File: config.mk
export PLATFORM = ihp-sg13g2
export DESIGN_NAME = hazard_scoreboard
export DESIGN_NICKNAME = d
export VERILOG_FILES = /design/src/rtl/hazard_scoreboard.sv
export SDC_FILE = /design/constraint.sdc
export NUM_CORES = 1
export LEC_CHECK = 0
export ABC_AREA = 1
export CORE_MARGIN = 30
export CORE_UTILIZATION = 50
export CTS_BUF_LIST = sg13g2_buf_8
export CTS_CLUSTER_DIAMETER = 40
export DETAILED_ROUTE_END_ITERATION = 10
export DONT_BUFFER_PORTS = 1
export GPL_ROUTABILITY_DRIVEN = 0
export PLACE_DENSITY = 0.73
export SYNTH_ARGS = -nofsm -noshare
export SYNTH_HDL_FRONTEND = slang
export SYNTH_SLANG_ARGS = --single-unit
File: constraint.sdc
create_clock -name clk -period 3.71 [get_ports clk]
set_input_delay 0.5565 -clock clk [delete_from_list [all_inputs] [get_ports clk]]
set_output_delay 0.5565 -clock clk [all_outputs]
set_load 0.01 [all_outputs]
File: src/rtl/hazard_scoreboard.sv
// Hazard and forwarding controller: shift-register scoreboard of post-decode instructions
// driving load-use stalls, redirect flushes, EX forwarding selects and the ID read bypass.
module hazard_scoreboard #(
  parameter int unsigned REG_AW     = 5,
  parameter int unsigned STAGES     = 3,
  parameter int unsigned LOAD_STAGE = 2,
  parameter int unsigned FWD_W      = $clog2(STAGES),
  parameter int unsigned CNT_W      = 16
) (
  input  logic              clk,
  input  logic              reset,
  input  logic              id_valid,
  input  logic [REG_AW-1:0] id_rs1,
  input  logic [REG_AW-1:0] id_rs2,
  input  logic              id_use_rs1,
  input  logic              id_use_rs2,
  input  logic [REG_AW-1:0] id_rd,
  input  logic              id_ru_write,
  input  logic              id_is_load,
  input  logic              br_taken,
  output logic              stall,
  output logic              flush_id,
  output logic [FWD_W-1:0]  fwd_a,
  output logic [FWD_W-1:0]  fwd_b,
  output logic              id_byp_a,
  output logic              id_byp_b,
  output logic              ex_valid,
  output logic [CNT_W-1:0]  stall_cnt,
  output logic [CNT_W-1:0]  flush_cnt
);

  localparam int unsigned Wb = STAGES - 1;

  // Per-entry destination state; only the EX entry needs its source operands.
  logic [STAGES-1:0] valid_q;
  logic [STAGES-1:0] wr_q;
  logic [STAGES-2:0] load_q;
  logic [REG_AW-1:0] rd_q [STAGES];
  logic [REG_AW-1:0] rs1_q;
  logic [REG_AW-1:0] rs2_q;
  logic              use1_q;
  logic              use2_q;

  logic              lu_a;
  logic              lu_b;
  logic              hit_a;
  logic              hit_b;
  logic              take_id;

  // Youngest matching entry wins, so scan from oldest to youngest and let later hits override.
  always_comb begin
    hit_a = 1'b0;
    hit_b = 1'b0;
    lu_a  = 1'b0;
    lu_b  = 1'b0;
    for (int j = int'(STAGES) - 2; j >= 0; j--) begin
      if (valid_q[j] && wr_q[j] && id_valid) begin
        if (id_use_rs1 && (rd_q[j] == id_rs1)) begin
          hit_a = 1'b1;
          lu_a  = load_q[j] && (j + 1 < int'(LOAD_STAGE));
        end
        if (id_use_rs2 && (rd_q[j] == id_rs2)) begin
          hit_b = 1'b1;
          lu_b  = load_q[j] && (j + 1 < int'(LOAD_STAGE));
        end
      end
    end
    stall    = (lu_a || lu_b) && !br_taken;
    flush_id = br_taken && reset;
  end

  always_comb begin
    fwd_a = '0;
    fwd_b = '0;
    for (int k = int'(STAGES) - 1; k >= 1; k--) begin
      if (valid_q[k] && wr_q[k]) begin
        if (use1_q && (rd_q[k] == rs1_q)) fwd_a = FWD_W'(k);
        if (use2_q && (rd_q[k] == rs2_q)) fwd_b = FWD_W'(k);
      end
    end
    if (!valid_q[0]) begin
      fwd_a = '0;
      fwd_b = '0;
    end
  end

  assign ex_valid = valid_q[0];
  assign id_byp_a = valid_q[Wb] && wr_q[Wb] && id_valid && id_use_rs1 && (rd_q[Wb] == id_rs1);
  assign id_byp_b = valid_q[Wb] && wr_q[Wb] && id_valid && id_use_rs2 && (rd_q[Wb] == id_rs2);
  assign take_id  = id_valid && !br_taken && !stall;

  always_ff @(posedge clk or negedge reset) begin
    if (!reset) begin
      valid_q <= '0;
      wr_q    <= '0;
      load_q  <= '0;
      rs1_q   <= '0;
      rs2_q   <= '0;
      use1_q  <= 1'b0;
      use2_q  <= 1'b0;
      for (int k = 0; k < int'(STAGES); k++) rd_q[k] <= '0;
    end else begin
      valid_q <= {valid_q[STAGES-2:0], take_id};
      wr_q    <= {wr_q[STAGES-2:0], take_id && id_ru_write && (id_rd != '0)};
      for (int k = 1; k < int'(STAGES); k++) rd_q[k] <= rd_q[k-1];
      for (int k = 1; k < int'(STAGES) - 1; k++) load_q[k] <= load_q[k-1];
      load_q[0] <= take_id && id_is_load;
      rd_q[0]   <= take_id ? id_rd : '0;
      rs1_q     <= take_id ? id_rs1 : '0;
      rs2_q     <= take_id ? id_rs2 : '0;
      use1_q    <= take_id && id_use_rs1;
      use2_q    <= take_id && id_use_rs2;
    end
  end

  always_ff @(posedge clk or negedge reset) begin
    if (!reset) begin
      stall_cnt <= '0;
      flush_cnt <= '0;
    end else begin
      if (stall && (stall_cnt != '1)) stall_cnt <= stall_cnt + 1'b1;
      if (flush_id && (flush_cnt != '1)) flush_cnt <= flush_cnt + 1'b1;
    end
  end

endmodule

### Word level (Yosys, flattened, before mapping)

Cells that the tools add are included.

* add/subtract/negate cells: 2
* equality and inequality tests: 10
* muxes and demuxes: 17
* reduce and logical (&&, ||, !) cells: 30

Operators by type and width (count)
* equality test 5 bit: 8
* adder 16 x 1 -> 16 bit (second input constant): 2
* != test 16 bit (second input constant): 2
* logical AND 1 bit: 26
* 2-to-1 mux 2 bit: 10
* 2-to-1 mux 5 bit: 3
* nonzero test 5 bit: 1
* 2-to-1 mux 1 bit: 4
* logical NOT 1 bit: 2
* logical OR 1 bit: 1

* register bits after elaboration: 66
* input bits: 23
* word-level logic and storage cells: 71

### Logic depth before layout (Yosys ltp)

Gate-level depths: netlist of run 1.

* depth in word-level cells: 10
* mapped depth: 11
* gate-level depth less buffers: 10

### Least setup slack after synthesis of run 1

No wires, ideal clock.

* kind: input port to output port
* from: input id_rs1[2]
* to: output stall
* data arrival time: 1.338 ns
* setup slack: 1.816 ns
* stages on the path: 7
* buffers on the path: 1
* path through: inv_1 a22oi_1 nand2_1 nor3_1 nand3_1 a21oi_1 buf_1

* word-level cells in the longest chain between the ends: 6

RTL lines
* from (decl): RTL line 13 `input logic [REG_AW-1:0] id_rs1,`
* equality test 5 bit: RTL line 58 `if (id_use_rs1 && (rd_q[j] == id_rs1)) begin`
* logical AND 1 bit: RTL line 58
* 2-to-1 mux 1 bit: RTL line 58
* 2-to-1 mux 1 bit: RTL line 57 `if (valid_q[j] && wr_q[j] && id_valid) begin`
* logical OR 1 bit: RTL line 68 `stall = (lu_a || lu_b) && !br_taken;`
* logical AND 1 bit: RTL line 68
* to (decl): RTL line 21 `output logic stall,`

Every way passes these cells.

### Worst setup path after layout of run 1

* from: register flush_cnt[0]
* to: register flush_cnt[7]

* word-level cells in the longest chain between the ends: 2
* elaborated cells on any way between the ends: 3
* classes of those cells: add/sub (1); eq/ne (1); reduce/logical (1)

RTL lines
* from (decl): RTL line 29 `output logic [CNT_W-1:0] flush_cnt`
* from (signal assigned): RTL line 122 `if (flush_id && (flush_cnt != '1)) flush_cnt <= flush_cnt + 1'b1;`
* branches (longest 2 deep; another with adder 16 x 1 -> 16 bit)

Several ways; the timed one is not identified.
A chain may end at the register's enable or synchronous reset.

==> results of run 1 <==
==> logic make-up (layout without fill, tap and decap cells) <==
logic type,after synthesis,count (layout),share of synthesized area
XOR/XNOR,29,29,0.0693
AO/OA/AOI/OAI,38,38,0.0648
AND/OR/NAND/NOR,187,187,0.273
flip-flops,66,66,0.532
buffers and inverters,58,93,0.0604
==> layout make-up <==
type / instances / share of cell area
clock inverters: 14 / 0.0116
multi-input cells: 254 / 0.378
flip-flops and latches: 66 / 0.494
repair buffers: 12 / 0.0133
clock buffers: 17 / 0.0613
inverters: 50 / 0.0416
==> state kept, by name, summed over array words and instances (netlist names) <==
signal     flops
wr_q           3
use1_q         1
stall_cnt     16
rs1_q          5
use2_q         1
load_q         1
rd_q          15
rs2_q          5
flush_cnt     16
valid_q        3
==> critical path, cell delays in order (launching register included) <==
cell,delay [ps]
dfrbpq_1,260
nand2_2,110
nor3_2,160
nand4_1,240
nor3_2,180
nand3_1,200
nor3_2,200
nand3_1,300
nand2_2,150
buf_1,250
nand2_2,80
nand2_1,40
==> Yosys cell counts, drive strengths merged (6+ instances only) <==
library cell	count
nand4	11
nand2	72
a22oi	9
inv	50
dfrbpq	66
o21ai	13
nor2	25
a221oi	6
xnor2	16
buf	8
nand3	38
nor2b	16
a21oi	10
nor3	12
xor2	13
==> final timing paths <==
| kind | start | end | slack [ps] | cells after the start |
|---|---|---|---|---|
| min in group asynchronous | reset | stall_cnt[1]$_DFFE_PN0P_ | 440 | 0 |
| min | wr_q[0]$_DFF_PN0_ | wr_q[1]$_DFF_PN0_ | 210 | 0 |
| max | flush_cnt[0]$_DFFE_PN0P_ | flush_cnt[7]$_DFFE_PN0P_ | 1410 | 11 |
| min reg2reg | wr_q[0]$_DFF_PN0_ | wr_q[1]$_DFF_PN0_ | 210 | 0 |
| max in group asynchronous | reset | rs2_q[2]$_DFF_PN0_ | 3230 | 0 |
| max reg2reg | flush_cnt[0]$_DFFE_PN0P_ | flush_cnt[7]$_DFFE_PN0P_ | 1410 | 11 |
==> routing by layer <==
layer   track usage  vias to the layer above  wire length, um
Metal1            -                     1353                -
Metal2        0.139                     1178             6170
Metal3       0.0838                       61             4740
Metal5            0                        -                0
Metal4      0.00171                        0              315
==> power by group through the flow <==
stage	Clock, mW	Sequential (mW)	Combinational, mW
after global placement	0	1.05	0.0671
final	0.542	1.04	0.0684
after CTS	0.552	1.04	0.0680
after global routing	0.581	1.04	0.0780
after detailed placement	0	1.05	0.0673
after floorplan	0	1.04	0.0579
==> metrics by stage <==
| stage | instances | total power, mW | worst slack (ps) |
|---|---|---|---|
| finish | 413 | 1.65 | 1410 |
| global route | 413 | 1.70 | 1180 |
| CTS | 413 | 1.66 | 1400 |
| detailed placement | 382 | 1.12 | 1410 |
| global placement | 382 | 1.12 | 1560 |
| floorplan | 378 | 1.10 | 1820 |
==> summary.md, run 1 <==
| Metric | Value |
|---|---|
| PwrDens | `252 nW/um2` |
| Leak | `~380 nW` |
| Hold_buf cts | `0` |
| Kind of end point of the critical path | `register` |
| Share of cells above drive strength 1 | `0.0896` |
| Remaining DRCs | `0` |
| Util after Layout | `0.543` |
| Row cnt | `29` |
| WP data required | `3810 ps` |
| Sink Count | `66` |
| Worst Skew | `2.52 ps` |
| Min Tclk post-route | `between 2000 and 2500 ps` |
| CTS H-tree depth | `4` |
| Sw Pwr | `about 270 uW` |
| RSZ-0062 raised after global routing | `false` |
| Path type of the worst min-delay path | `reg -> reg` |
| Tcrit/Tclk final | `0.620` |
| Vias in the first global route | `around 2600` |
| Final Max Slew Viols | `0` |
| Iter 0 DRT Violations | `around 140` |
| Sw frac | `0.163` |
| Worst-case hold slack | `207 ps` |
| Die Y | `170 um` |
| Data arrival, critical path | `roughly 2400 ps` |
| Area occupied by multi-input gates | `2470 um2` |
| Per-cell routed wire length | `around 27 um` |
| Root Driver | `buf_8` |
| Core area | `approximately 12000 um2` |
| Yosys Warn Count | `1` |
| F_max | `435 MHz` |
| FF+latch count, synth | `66` |
| Initial antenna violation count | `0` |
| Routed wire length | `11.2 mm` |
| Yosys top cell by area | `dfrbpq_1` |
| Post-CTS Resized | `0` |
| Vias | `around 2600` |
| Storage cell area | `3230 um2` |
| Antenna cells | `0` |
| Die X | `170 um` |
| Slew @ Worst Pin | `322 ps` |
| Clk Latency, worst-skew pair | `~220 ps` |
| Initial DRT Pass Iterations | `4` |
| Reg clk slew, reported paths | `30 ps` |
| Register area share after synthesis | `0.532` |
| Post-route cell area | `6540 um2` |
| Final-stage net count | `424` |
| Gate power share | `0.041` |
| Most frequent cells in the layout | `dfrbpq_1 (66), inv_1 (64), nand2_1 (58)` |
| CP Launch Type | `register` |
| Power Internal | `between 1 and 1.5 mW` |
| Total gr overflow | `0` |
| Initial core utilization | `0.504` |
| Top Ports | `64` |
| Relative slew slack | `0.872` |
| Die footprint | `29000 um2` |
| Post-CTS Setup Repair Bufs | `0` |
| Largest net degree at the start of global routing | `68` |
| # port buffers | `0` |
| Worst-path fanout max | `8` |
| Final setup viols | `0` |
| Top cell type's share of synthesized area | `0.532` |
| WS Path Type | `reg -> reg` |
| Final setup TNS | `0 ps` |
| Final Hold Fails | `0` |
| TritonCTS clock tree | `done` |
| Synthesized instance count | `between 300 and 400` |
| Worst vdd ir | `1.99 mV` |
| Ys flop type | `dfrbpq_1` |
| Drt via density | `6.28` |
| Failing checks | `fanout limit` |
| Gr usage total | `0.0545` |
| N_taps | `0` |
| Area of the mapped netlist | `6070 um2` |
| Max-cap viol count | `0` |
| Num CTS Buffers | `17` |
| Area after DPL | `slightly above 6000 um2` |
| HPWL after DPL | `8.67 mm` |
| Clock power share | `0.328` |
| Fillers | `roughly 650` |
| First-pass GRT wire length | `17.5 mm` |
| Max-fanout violation count | `1` |
| Netlist cell types | `26` |
| Seq pwr share | `0.630` |
| Syn Nets | `roughly 400` |
| Commonest non-fill, non-tap cell in the layout | `dfrbpq_1` |
| Synth area leaders | `dfrbpq_1 (53%), nand2_1 (6.9%), nand3_1 (5.7%)` |
| CTS Buffer Depth | `2` |
| Status | `finished, violations left` |
| P&R area growth vs syn | `7.74%` |
| Avg Cell Area, Syn | `16.1 um2` |
| ANT nets after route | `0` |
No activity file was read; power rests on OpenSTA's default activity.
==> run 2: changes to the inputs <==
Settings changed: PLACE_DENSITY 0.73 to 0.75.
Clock period 3.71 ns to 1.85 ns, I/O delays scaled along.
==> summary.md, run 2 (synthesized netlist as in run 1, its figures left out) <==
| Metric | Value |
|---|---|
| Status | `finished, violations left (unchanged)` |
| Failing checks | `fanout limit (unchanged)` |
| Routed wire length | `11.4 mm (was 11.2 mm)` |
| Commonest non-fill, non-tap cell in the layout | `dfrbpq_1 (unchanged)` |
| Final setup viols | `0 (unchanged)` |
| N_taps | `0 (unchanged)` |
| Top Ports | `64 (unchanged)` |
| Iter 0 DRT Violations | `141 (was 142)` |
| Die Y | `170 um (unchanged)` |
| Max-fanout violation count | `1 (unchanged)` |
| Final-stage net count | `440 (was 424)` |
| CP Launch Type | `register (unchanged)` |
| Path type of the worst min-delay path | `in -> reg (was reg -> reg)` |
| Row cnt | `29 (unchanged)` |
| Core area | `12000 um2 (unchanged)` |
| Clk Latency, worst-skew pair | `220 ps (about the same)` |
| Reg clk slew, reported paths | `30 ps (about the same)` |
| Largest net degree at the start of global routing | `68 (unchanged)` |
| WS Path Type | `reg -> reg (unchanged)` |
| Data arrival, critical path | `1800 ps (was 2400 ps)` |
| Final setup TNS | `0 ps (unchanged)` |
| Root Driver | `buf_8 (unchanged)` |
| Max-cap viol count | `0 (unchanged)` |
| Post-CTS Resized | `0 (unchanged)` |
| Worst-path fanout max | `8 (unchanged)` |
| Vias in the first global route | `2617 (was 2604)` |
| ANT nets after route | `0 (unchanged)` |
| CTS Buffer Depth | `2 (unchanged)` |
| CTS H-tree depth | `4 (unchanged)` |
| Final Hold Fails | `0 (unchanged)` |
| Min Tclk post-route | `1700 ps (was 2300 ps)` |
| Worst-case hold slack | `138 ps (was 207 ps)` |
| Remaining DRCs | `0 (unchanged)` |
| F_max | `588 MHz (was 435 MHz)` |
| WP data required | `1950 ps (was 3810 ps)` |
| PwrDens | `501 nW/um2 (was 252 nW/um2)` |
| Per-cell routed wire length | `26.5 um (was 27.2 um)` |
| # port buffers | `0 (unchanged)` |
| Most frequent cells in the layout | `dfrbpq_1 (66), inv_1 (64), nand2_1 (58) (unchanged)` |
| Leak | `367 nW (was 377 nW)` |
| P&R area growth vs syn | `9.80% (was 7.74%)` |
| Die X | `170 um (unchanged)` |
| HPWL after DPL | `8.83 mm (was 8.67 mm)` |
| Kind of end point of the critical path | `register (unchanged)` |
| Num CTS Buffers | `17 (unchanged)` |
| Relative slew slack | `0.866 (was 0.872)` |
| First-pass GRT wire length | `18.1 mm (was 17.5 mm)` |
| Tcrit/Tclk final | `0.919 (was 0.620)` |
| Drt via density | `6.09 (was 6.28)` |
| Die footprint | `29000 um2 (unchanged)` |
| Pwr Total | `3.34 mW (was 1.65 mW)` |
| Slew @ Worst Pin | `337 ps (was 322 ps)` |
| Sink Count | `66 (unchanged)` |
| Worst Skew | `3.11 ps (was 2.52 ps)` |
| Initial antenna violation count | `0 (unchanged)` |
| Vias | `2613 (was 2592)` |
| Fillers | `664 (was 649)` |
| Initial core utilization | `0.504 (unchanged)` |
| Final Max Slew Viols | `0 (unchanged)` |
| Antenna cells | `0 (unchanged)` |
| Worst vdd ir | `5.53 mV (was 1.99 mV)` |
| Initial DRT Pass Iterations | `4 (unchanged)` |
| TritonCTS clock tree | `done (unchanged)` |
| Gr usage total | `0.0557 (was 0.0545)` |
| Total gr overflow | `0 (unchanged)` |
| Regs by FF count | `flush_cnt (16), stall_cnt (16), rd_q (15) (unchanged)` |
| Hold_buf cts | `0 (unchanged)` |
| Share of cells above drive strength 1 | `0.0909 (was 0.0896)` |
-- run 2: final cells by class --
| cell class | instances | area, um2 | area share |
|---|---|---|---|
| repair buffers | 28 | 212 | 0.0318 |
| flip-flops and latches | 66 | 3230 | 0.485 |
| clock inverters | 14 | 76.2 | 0.0114 |
| multi-input cells | 254 | 2470 | 0.371 |
| inverters | 50 | 272 | 0.0408 |
| clock buffers | 17 | 401 | 0.0601 |
-- run 2: through the flow --
step / std cells / utilization / cell area, um2 / worst slack (ps)
floorplan: 378 / - / 6070 / 105
global placement: 394 / 0.511 / 6160 / 220
detailed placement: 394 / 0.511 / 6160 / 110
CTS: 425 / 0.551 / 6640 / 94.9
global route: 429 / 0.553 / 6670 / -19.8
finish: 429 / 0.553 / 6670 / 150
-- run 2: routing by layer --
layer   wire, um  global-route usage  vias up
Metal4       296                   0        0
Metal3      4870              0.0853       60
Metal2      6210               0.144     1169
Metal5         0                   0        -
Metal1         -                   -     1384
-- run 2: repair_timing --
| action | 4_1_cts | 5_1_grt |
|---|---|---|
| setup endpoints to repair | 0 | 12 |
| endpoints found under the hold margin | 0 | 0 |
| setup buffers | 0 | 4 |
-- run 2: report_power, final --
part	switching [mW]	internal, mW
clock network	0.411	0.690
logic	0.106	0.0743
registers	0.0429	2.02
-- run 2: path summary, 6_finish.rpt --
path	startpoint	endpoint	slack, ps	cells past startpoint
max reg2reg	stall_cnt[0]$_DFFE_PN0P_	stall_cnt[7]$_DFFE_PN0P_	150	11
min	id_rs2[1]	rs2_q[1]$_DFF_PN0_	140	2
max	stall_cnt[0]$_DFFE_PN0P_	stall_cnt[7]$_DFFE_PN0P_	150	11
max in group asynchronous	reset	flush_cnt[10]$_DFFE_PN0P_	1640	0
min in group asynchronous	reset	stall_cnt[0]$_DFFE_PN0P_	160	0
min reg2reg	wr_q[0]$_DFF_PN0_	wr_q[1]$_DFF_PN0_	210	0
-- run 2: critical path, cell delays in order (launching register included) --
cell	delay, ps
dfrbpq_1	260
nand2_2	110
nor3_2	90
nand4_1	150
nor3_2	130
nand3_1	130
nor3_2	170
nand3_1	170
buf_1	110
buf_1	150
nand3_1	70
nand2_1	50
==> run 3: changes to the inputs <==
Settings changed: REMOVE_ABC_BUFFERS from default to 1, SKIP_LAST_GASP from default to 1.
==> summary.md, run 3 (synthesized netlist as in run 1, its figures left out) <==
| Metric | Value |
|---|---|
| Fin cells | `430 (was 429)` |
| Row cnt | `29 (unchanged)` |
| Drt via density | `6.19 (was 6.09)` |
| Remaining DRCs | `0 (unchanged)` |
| Worst-path fanout max | `8 (unchanged)` |
| Tcrit/Tclk final | `0.896 (was 0.919)` |
| Data arrival, critical path | `1760 ps (was 1800 ps)` |
| Clock power share | `0.330 (about the same)` |
| Min Tclk post-route | `1660 ps (was 1700 ps)` |
| Final setup TNS | `0 ps (unchanged)` |
| Final-stage net count | `441 (was 440)` |
| Largest net degree at the start of global routing | `68 (unchanged)` |
| First-pass GRT wire length | `17.9 mm (was 18.1 mm)` |
| Sink Count | `66 (unchanged)` |
| Slew @ Worst Pin | `375 ps (was 337 ps)` |
| Final Max Slew Viols | `0 (unchanged)` |
| Root Driver | `buf_8 (unchanged)` |
| Largest stage delay, worst path | `240 ps (was 260 ps)` |
| CTS H-tree depth | `4 (unchanged)` |
| WS Path Type | `reg -> reg (unchanged)` |
| TritonCTS clock tree | `done (unchanged)` |
| Die X | `170 um (unchanged)` |
| Failing checks | `fanout limit (unchanged)` |
| Worst Skew | `6.26 ps (was 3.11 ps)` |
| Kind of end point of the critical path | `register (unchanged)` |
| Status | `finished, violations left (unchanged)` |
| CP Launch Type | `register (unchanged)` |
| PwrDens | `498 nW/um2 (was 501 nW/um2)` |
| Util after Layout | `0.555 (was 0.553)` |
| CTS Buffer Depth | `2 (unchanged)` |
| WP data required | `1950 ps (about the same)` |
| Worst vdd ir | `14.8 mV (was 5.53 mV)` |
| Sw frac | `0.166 (was 0.167)` |
| Iter 0 DRT Violations | `218 (was 141)` |
| Path type of the worst min-delay path | `in -> reg (unchanged)` |
| Vias in the first global route | `2583 (was 2617)` |
| Top Ports | `64 (unchanged)` |
| Most frequent cells in the layout | `inv_1 (64), dfrbpq_1 (64), nand2_1 (58) (was dfrbpq_1 (66), inv_1 (64), nand2_1 (58))` |
| Initial core utilization | `0.504 (unchanged)` |
| Initial antenna violation count | `0 (unchanged)` |
| Sw Pwr | `553 uW (was 560 uW)` |
| Reg clk slew, reported paths | `30 ps (about the same)` |
| HPWL after DPL | `9.06 mm (was 8.83 mm)` |
| RSZ-0062 raised after global routing | `false` |
| Gr usage total | `0.0563 (was 0.0557)` |
| N_taps | `0 (unchanged)` |
| Pre-CTS setup slack | `113 ps (was 110 ps)` |
| # port buffers | `0 (unchanged)` |
| Relative slew slack | `0.850 (was 0.866)` |
| Power Internal | `2.78 mW (about the same)` |
| Routed wire length | `11.6 mm (was 11.4 mm)` |
| Core area | `12000 um2 (unchanged)` |
| Leak | `366 nW (was 367 nW)` |
| P&R area growth vs syn | `10.2% (was 9.80%)` |
| Share of cells above drive strength 1 | `0.0977 (was 0.0909)` |
| Initial DRT Pass Iterations | `4 (unchanged)` |
| Die Y | `170 um (unchanged)` |
| Reg2Reg Depth | `11 (unchanged)` |
| Total gr overflow | `0 (unchanged)` |
| Num CTS Buffers | `17 (unchanged)` |
| Post-route setup slack | `192 ps (was 150 ps)` |
| Vias | `2661 (was 2613)` |
| F_max | `603 MHz (was 588 MHz)` |
| Antenna cells | `0 (unchanged)` |
| Final setup viols | `0 (unchanged)` |
| CP cell instances | `inv_1 > nor3_2 > nand4_1 > nor3_2 > nand3_1 > nor3_2 > nand3_1 > buf_2 > buf_2 > nand3_1 > nand2_1 (was nand2_2 > nor3_2 > nand4_1 > nor3_2 > nand3_1 > nor3_2 > nand3_1 > buf_1 > buf_1 > nand3_1 > nand2_1)` |
| Seq pwr share | `0.628 (was 0.617)` |
| Crit-path slowest cell | `dfrbpq_1 (unchanged)` |
| Final Hold Fails | `0 (unchanged)` |
| Max-fanout violation count | `1 (unchanged)` |
| ANT nets after route | `0 (unchanged)` |
| Per-cell routed wire length | `27.0 um (was 26.5 um)` |
| Area after DPL | `6180 um2 (was 6160 um2)` |
| Placed insts | `396 (was 394)` |
| Regs by FF count | `flush_cnt (16), stall_cnt (16), rd_q (15) (unchanged)` |
| Max-cap viol count | `0 (unchanged)` |
| Post-route cell area | `6690 um2 (was 6670 um2)` |
| WHS Path Cells | `1 (was 2)` |
| Clk Latency, worst-skew pair | `220 ps (about the same)` |
| Die footprint | `29000 um2 (unchanged)` |
| Hold_buf cts | `0 (unchanged)` |
| Gate power share | `0.042 (was 0.054)` |
-- run 3: changes by cell type in the layout (fill, tap and decap cells not counted), sizes merged --
cell / before / now
buf: 45 / 46
-- run 3: through the flow --
| stage | hold slack (ps) | total power, mW |
|---|---|---|
| detailed placement | 199 | 2.24 |
| finish | 141 | 3.33 |
| global placement | 195 | 2.24 |
| floorplan | 193 | 2.20 |
| global route | 100 | 3.45 |
| CTS | 127 | 3.36 |
-- run 3: routing by layer --
layer | vias to the layer above | global-route usage | wire [um]
Metal4 | 0 | 0.000155 | 476
Metal1 | 1388 | - | -
Metal3 | 84 | 0.0834 | 4760
Metal2 | 1189 | 0.149 | 6390
Metal5 | - | 0 | 0
-- run 3: worst paths after layout --
| path | from | to | slack, ps |
|---|---|---|---|
| worst max-delay path | flush_cnt[2]$_DFFE_PN0P_ | flush_cnt[7]$_DFFE_PN0P_ | 190 |
| worst min-delay path | id_rd[4] | rd_q[14]$_DFF_PN0_ | 140 |
| worst max register to register | flush_cnt[2]$_DFFE_PN0P_ | flush_cnt[7]$_DFFE_PN0P_ | 190 |
| worst min register to register | wr_q[0]$_DFF_PN0_ | wr_q[1]$_DFF_PN0_ | 200 |
| max in group asynchronous | reset | wr_q[1]$_DFF_PN0_ | 1650 |
| min in group asynchronous | reset | flush_cnt[3]$_DFFE_PN0P_ | 160 |
-- run 3: power groups by stage --
| stage | combinational (mW) | clock, mW | sequential (mW) |
|---|---|---|---|
| finish | 0.140 | 1.10 | 2.09 |
| global route | 0.159 | 1.19 | 2.10 |
| CTS | 0.139 | 1.13 | 2.09 |
| detailed placement | 0.138 | 0 | 2.11 |
| global placement | 0.133 | 0 | 2.10 |
| floorplan | 0.113 | 0 | 2.08 |
-- run 3: cell type report --
class,count,area (um2)
clock inverter,14,76.2
sequential,66,3240
clock buffer,17,401
multi-input combinational,254,2470
timing repair buffer,29,230
fill,658,5360
inverter,50,272
-- run 3: what timing repair did --
item                                    CTS  global route
setup buffers                             0             3
endpoints found under the setup margin    0            14
resized for setup                         0             4
-- run 3: worst max-delay path, delay by kind of cell, from the launching register on --
family | cells | cell delay (ps)
flip-flops | 1 | 240
buffers and inverters | 3 | 340
AND/OR/NAND/NOR | 8 | 960
